## src/rtl/psum_buffer.sv

```systemverilog
// Per-column partial-sum store: NCOL independent FWFT FIFOs that capture row-5 psums in MODE1
// and replay them into row 0 in MODE2. Mode encoding on mode_in: 0=MODE1, 1=MODE2, 2=MODE3, 3=MODE4.
module psum_buffer #(
  parameter int PSUM_W = 16,
  parameter int DEPTH  = 16,
  parameter int NCOL   = 7
) (
  input  logic                     clk,
  input  logic                     rst,
  input  logic [1:0]               mode_in,
  input  logic                     change_mode,
  input  logic                     clear,
  input  logic [NCOL-1:0]          psum_in_valid,
  input  logic [NCOL*PSUM_W-1:0]   psum_in_data,
  output logic [NCOL-1:0]          psum_buffer_ack,
  output logic [NCOL-1:0]          psum_out_valid,
  output logic [NCOL*PSUM_W-1:0]   psum_out_data,
  input  logic [NCOL-1:0]          pe_psum_ack,
  output logic [NCOL-1:0]          buf_empty,
  output logic [NCOL-1:0]          buf_full,
  output logic                     all_empty
);

  localparam int AW = $clog2(DEPTH);

  typedef enum logic [1:0] {
    MODE1 = 2'd0,
    MODE2 = 2'd1,
    MODE3 = 2'd2,
    MODE4 = 2'd3
  } mode_t;

  mode_t cur_mode;

  always_ff @(posedge clk) begin
    if (rst)
      cur_mode <= MODE1;
    else if (change_mode)
      cur_mode <= mode_t'(mode_in);
  end

  assign all_empty = &buf_empty;

  for (genvar c = 0; c < NCOL; c++) begin : g_col
    logic [PSUM_W-1:0] mem [DEPTH];
    logic [AW-1:0]     wr_ptr;
    logic [AW-1:0]     rd_ptr;
    logic [AW:0]       count;
    logic              push;
    logic              pop;

    assign buf_empty[c] = (count == '0);
    assign buf_full[c]  = (count == (AW+1)'(DEPTH));

    // Ack is also held low during reset, so a PE never drops a packet the flush would discard.
    assign push = (cur_mode == MODE1) && psum_in_valid[c] && !buf_full[c] && !clear && !rst;
    assign psum_buffer_ack[c] = push;

    assign psum_out_valid[c] = (cur_mode == MODE2) && !buf_empty[c];
    assign pop = psum_out_valid[c] && pe_psum_ack[c] && !clear;
    assign psum_out_data[c*PSUM_W +: PSUM_W] = psum_out_valid[c] ? mem[rd_ptr] : '0;

    always_ff @(posedge clk) begin
      if (push)
        mem[wr_ptr] <= psum_in_data[c*PSUM_W +: PSUM_W];
    end

    always_ff @(posedge clk) begin
      if (rst || clear) begin
        wr_ptr <= '0;
        rd_ptr <= '0;
        count  <= '0;
      end else begin
        if (push)
          wr_ptr <= wr_ptr + 1'b1;
        if (pop)
          rd_ptr <= rd_ptr + 1'b1;
        case ({push, pop})
          2'b10:   count <= count + 1'b1;
          2'b01:   count <= count - 1'b1;
          default: count <= count;
        endcase
      end
    end
  end

endmodule

```

## config.mk

```make
export PLATFORM = asap7
export DESIGN_NAME = psum_buffer
export DESIGN_NICKNAME = d
export VERILOG_FILES = /design/src/rtl/psum_buffer.sv
export SDC_FILE = /design/constraint.sdc
export NUM_CORES = 2
export LEC_CHECK = 0
export ABC_AREA = 1
export CORE_AREA = 1.5 1.5 52.3 52.5
export CORNER = TC
export CTS_CLUSTER_SIZE = 8
export DETAILED_ROUTE_END_ITERATION = 7
export DIE_AREA = 0 0 53.8 54
export DONT_BUFFER_PORTS = 1
export MAX_ROUTING_LAYER = M5
export PLACE_DENSITY = 0.79
export SLEW_MARGIN = 20
export SYNTH_ARGS = -nofsm -noshare
export SYNTH_HDL_FRONTEND = slang
export SYNTH_SLANG_ARGS = --single-unit
```

## constraint.sdc

```tcl
# times in ps, capacitances in fF
create_clock -name clk -period 422 [get_ports clk]
set_input_delay 42.2 -clock clk [delete_from_list [all_inputs] [get_ports clk]]
set_output_delay 42.2 -clock clk [all_outputs]
set_load 3 [all_outputs]
```

### After elaboration in Yosys (flattened, before gate mapping)

Memory sizes are Yosys's and may differ from the RTL's. A register that Yosys moved wholly into a read port is not among the register bits.
Index checks and enable logic that the tools add are counted.

| word-level totals | value |
|---|---|
| flip-flop bits (word level) | 93 |
| bits in writable memories | 1792 |
| input bits | 132 |
| memories | 7 |

| cells by class | value |
|---|---|
| add/subtract/negate cells | 28 |
| equality and inequality tests | 22 |
| muxes and demuxes | 42 |
| reductions and logical operators | 82 |

Memory list:

| name | words | width | read ports | clocked after memory_dff | wr ports | RTL line | source |
|---|---|---|---|---|---|---|---|
| g_col[0].mem | 16 | 16 | 1 | 1 | 1 | 45 | `logic [PSUM_W-1:0] mem [DEPTH];` |
| g_col[1].mem | 16 | 16 | 1 | 1 | 1 | 45 |  |
| g_col[2].mem | 16 | 16 | 1 | 1 | 1 | 45 |  |
| g_col[3].mem | 16 | 16 | 1 | 1 | 1 | 45 |  |
| g_col[4].mem | 16 | 16 | 1 | 1 | 1 | 45 |  |
| g_col[5].mem | 16 | 16 | 1 | 1 | 1 | 45 |  |
| +1 memories | - | - | - | - | - | - |  |

Operators with widths:

| kind | count |
|---|---|
| 2-to-1 mux 16 bit | 7 |
| one-hot mux 5 bit (2 select lines) | 7 |
| adder 4 x 1 -> 4 bit, second input constant | 14 |
| 2-to-1 mux 4 bit | 14 |
| logical AND 1 bit | 49 |
| adder 5 x 1 -> 5 bit, second input constant | 7 |
| == test 5 bit, second input constant | 7 |
| zero test 5 bit | 7 |
| subtractor 5 x 1 -> 5 bit, second input constant | 7 |
| == test 2 x 1 -> 1 bit, second input constant | 8 |
| zero test 1 bit | 16 |
| == test 2 bit, second input constant | 7 |
| 2-to-1 mux 1 bit | 14 |
| nonzero test 2 bit | 7 |
| AND reduction 7 bit | 1 |
| zero test 2 bit | 1 |
| logical OR 1 bit | 1 |

### Logic depth before layout (Yosys ltp)

| logic depth | value |
|---|---|
| word-level depth | 7 |
| depth in mapped cells | 13 |
| mapped depth without buffers | 13 |

### Worst setup path after synthesis

No wires, ideal clock.

| path | value |
|---|---|
| kind | flip-flop to flip-flop |
| from | register cur_mode[1] |
| to | register g_col[1].count[3] |
| library setup time | 20.6 ps |
| arrival | 404.4 ps |
| data required time | 401.4 ps |
| path slack | -3.0 ps |
| cell stages (with the launch flop) | 13 |
| path through | DFFHQNx1 > NAND2x1 > AOI21x1 > NAND2x1 > INVx2 > FAx1 > INVx1 > FAx1 > INVx1 > NAND3x1 > OAI21x1 > AND2x2 > NOR2x1 |

| on the way | value |
|---|---|
| elaborated cells between the ends (all ways) | 13 |

RTL lines:

| what | RTL line | source |
|---|---|---|
| start: declaration | 33 | `mode_t cur_mode;` |
| start signal: assignment | 39 | `cur_mode <= mode_t'(mode_in);` |
| == test 2 x 1 -> 1 bit (*) | 59 | `assign psum_out_valid[c] = (cur_mode == MODE2) && !buf_empty[c];` |
| logical AND 1 bit (*) | 59 |  |
| named net psum_out_valid[1] | 16 | `output logic [NCOL-1:0] psum_out_valid,` |
| logical AND 1 bit (*) (2 in series) | 60 | `assign pop = psum_out_valid[c] && pe_psum_ack[c] && !clear;` |
| named net g_col[1].pop | 50 | `logic pop;` |
| == test 2 x 1 -> 1 bit or == test 2 bit (tied branches) | 78 | `case ({push, pop})` |
| one-hot mux 5 bit (2 select lines) or nonzero test 2 bit (tied branches) | - |  |
| end signal: assignment | 79 | `2'b10: count <= count + 1'b1;` |
| end signal: assignment | 80 | `2'b01: count <= count - 1'b1;` |
| end signal: assignment | 81 | `default: count <= count;` |
| end: declaration | 48 | `logic [AW:0] count;` |

The timed path passes the listed nets; every way through them passes the cells marked *.
A chain may end at the register's enable or synchronous reset.

==> impl_metrics.json <==
{
  "core_area_mm2": 0.00258,
  "rsz0062_at_grt": "true",
  "row_count": 188,
  "path_buf_inv": 3,
  "critPathMaxFanout": 37,
  "grt_max_degree": 81,
  "gr-total-overflow": 0,
  "place_hpwl_um": 21500,
  "cts_root_buffer": "BUFx16f",
  "cts_buffer_depth": 4,
  "synth_area_mm2": 0.00149,
  "final_nets": 12400,
  "worst_slew_pin_slew_ps": 242,
  "power.density_mw_per_mm2": 9230,
  "yosys_warnings": 1,
  "synthCells": 11600,
  "fmax_mhz": 2200,
  "synth-seq-cells": 1913,
  "avgRoutedWirePerCell_um": 3.10,
  "gp_congestion": 0.647,
  "die_y_um": 54,
  "drt_iter0_drc": 2267,
  "ir_drop_uv": 5190,
  "synth.avg_cell_area_um2": 0.128,
  "antenna_cells": 0,
  "grt_pass1_wl_um": 58800,
  "cp_slowest_cell": "DFFHQNx3",
  "grt_pass1_vias": 101000,
  "syn_nets": 11800,
  "status": "finished, violations left",
  "crit_family": "compound AO/OA/AOI/OAI gates",
  "slowest_delay_ps": 71,
  "final_antenna_net_count": 0,
  "dieArea_mm2": 0.00291,
  "finalCritPeriodShare_pct": 108,
  "portBuffers": 0,
  "setup_slack_ps": -32.4,
  "yosysSeqAreaShare_pct": 37.5,
  "wl_um": 40000,
  "dp.cells": 11400,
  "required_ps": 380,
  "cts_tree": "built",
  "clock-sinks": 1913,
  "slew_violations": 0,
  "worstSetupStartpointType": "flop",
  "fillCellCount": 10800,
  "relSlewSlack_pct": 24.4,
  "drive_above_1_share_pct": 20.4,
  "clk_latency_ps": 126,
  "hold_class": "primary input to flop",
  "path_cells": "BUFx12f -> BUFx3 -> BUFx12f -> AO21x1 -> AO21x1 -> NAND2x1 -> OAI21x1 -> AOI21x1",
  "area_delta_synth_final_pct": 14.4,
  "cts_buffers": 277,
  "p_total_mw": 15.7,
  "vias_per_cell": 8.64,
  "wirelength_m2_um": 12300,
  "violations": "negative setup slack",
  "worst_hold_slack_ps": 20.7,
  "wl_m4_um": 6290,
  "p_leak_nw": 1860,
  "dieWidth_um": 53.8,
  "route.m3.wl_um": 19900,
  "critPathKind": "flop to output port",
  "h-tree-depth": 5,
  "clock_skew_ps": 13.3,
  "clk_pin_slew_ps": 11,
  "pin_count": 273,
  "end_kind": "output port",
  "post-route-drc-count": 0,
  "yosysUniqueCellTypes": 35,
  "vias": 111000,
  "grt_use_total_pct": 20.6,
  "worst_ep_arrival_time_ps": 412,
  "hold_violations": 0,
  "min_period_ps": 454,
  "start_util_pct": 57.8,
  "setup-violations-final": 109,
  "firstDrtPassIters": 5,
  "drv_cap": 0,
  "fin_cells": 12900
}
==> sequential cells by signal (all words and copies together), names as in the netlist, named ones only <==
signal        count
cur_mode          2
g_col.wr_ptr     28
g_col.count      35
g_col.mem      1792
g_col.rd_ptr     28
==> cell type report <==
cell class | count | area (um2) | share of cell area, %
sequential | 1913 | 558 | 32.8
multi-input combinational | 7641 | 801 | 47.0
clock buffer | 325 | 121 | 7.11
timing repair inverter | 22 | 2.64 | 0.155
inverter | 932 | 43.2 | 2.54
timing repair buffer | 1476 | 155 | 9.10
tap | 566 | 16.5 | 0.969
clock inverter | 23 | 6.75 | 0.396
==> metrics by stage <==
stage | setup WS [ps] | TNS [ps] | util, % | cell area [um2]
after floorplan | 12.3 | 0 | - | 1490
after global placement | -4.60 | -7.34 | 56.5 | 1460
after detailed placement | -2.30 | -4.03 | 56.5 | 1460
after CTS | -39.0 | -2438 | 65.8 | 1700
after global routing | -42.9 | -2827 | 66.1 | 1700
final | -32.4 | -1261 | 66.1 | 1700
==> power breakdown <==
part	internal [mW]	switching, mW
combinational	0.394	0.564
clock	6.49	2.59
sequential	5.61	0.0697
total	12.5	3.23
==> worst min-delay path, cell delays in order <==
cell     delay (ps)
BUFx2            18
NAND3x1          11
BUFx2            21
INVx1             9
NAND2x1          21
NAND2x1          18
AOI21x1          11
==> worst paths after layout <==
kind                                  from                               to  slack, ps  cells after the start
max                                   flop                psum_out_data[95]        -32                      8
min                       psum_in_valid[5]  g_col[5].wr_ptr[3]$_SDFFE_PP0P_         21                      7
max reg2reg       cur_mode[1]$_SDFFE_PP0P_    g_col[6].mem[10][9]$_DFFE_PP_         -5                      8
min reg2reg  g_col[4].mem[15][6]$_DFFE_PP_    g_col[4].mem[15][6]$_DFFE_PP_         51                      1
==> cells in the mapped netlist <==
library cell	instances	share of area [%]
AO21x1	2110	12
DFFHQNx1	1913	37
OAI21x1	1610	13
NAND2x1	1112	6.5
INVx1	915	2.7
BUFx2	898	4.4
AOI21x1	767	6.0
NOR2x1	391	2.3
NOR3x1	363	3.9
NAND3x1	252	2.7
OA21x2	252	1.7
AND2x2	217	1.3
OR4x1	198	1.4
OR3x1	162	0.95
BUFx3	141	0.83
AND3x1	75	0.44
NOR2x2	65	0.64
BUFx6f	38	0.37
BUFx4	25	0.17
NAND2x2	18	0.18
FAx1	14	0.19
INVx2	14	0.055
BUFx12f	13	0.23
BUFx4f	13	0.10
NAND3x2	11	0.22
XOR2x2	9	0.097
AND2x4	5	0.049
AND4x1	3	0.021
OR2x2	3	0.018
INVx3	2	0.0098
NOR3x2	2	0.039
AOI211x1	1	0.012
BUFx5	1	0.0078
INVx4	1	0.0059
OA211x2	1	0.0078
==> kinds of logic after synthesis <==
group	Yosys count	synth area share, %
flops	1913	37.5
buf+inv	2061	8.86
simple gates	2877	20.6
fa+ha+maj	14	0.192
xor+xnor	9	0.0969
compound gates	4741	32.8
==> per-layer routing <==
layer / track usage, % / part of all wire [%] / vias to the layer above
M6: - / 0 / 0
M2: 34.7 / 31 / 60600
M7: - / 0 / -
M5: 3.66 / 3.8 / 0
M3: 33.4 / 50 / 9622
M1: - / - / 40100
M4: 5.34 / 16 / 1132
==> what timing repair did <==
action | in CTS | in global routing
hold endpoints to repair | 1865 | 0
cloned | 123 | 29
pin swaps | 224 | 181
resized for setup | 542 | 91
hold buffers | 889 | 0
setup endpoints to repair | 119 | 125
setup buffers | 90 | 28
==> placed cells by master (no fill, tap or decap), types with 15 or more instances in the layout <==
cell type | Yosys | final
AO21x1 | 2110 | 2110
DFFHQNx1 | 1913 | 1891
OAI21x1 | 1610 | 1610
NAND2x1 | 1112 | 1106
BUFx2 | 898 | 936
INVx1 | 915 | 874
AOI21x1 | 767 | 767
NOR2x1 | 391 | 389
NOR3x1 | 363 | 363
OA21x2 | 252 | 252
NAND3x1 | 252 | 251
BUFx24 | 0 | 248
BUFx3 | 141 | 216
AND2x2 | 217 | 210
OR4x1 | 198 | 198
BUFx6f | 38 | 178
OR3x1 | 162 | 162
BUFx12f | 13 | 107
AND3x1 | 75 | 73
NOR2x2 | 65 | 67
BUFx16f | 0 | 54
BUFx4f | 13 | 28
INVx2 | 14 | 26
NAND2x2 | 18 | 24
INVx3 | 2 | 17
BUFx10 | 0 | 17
DFFHQNx2 | 0 | 15
(Power assumes the default switching activity.)
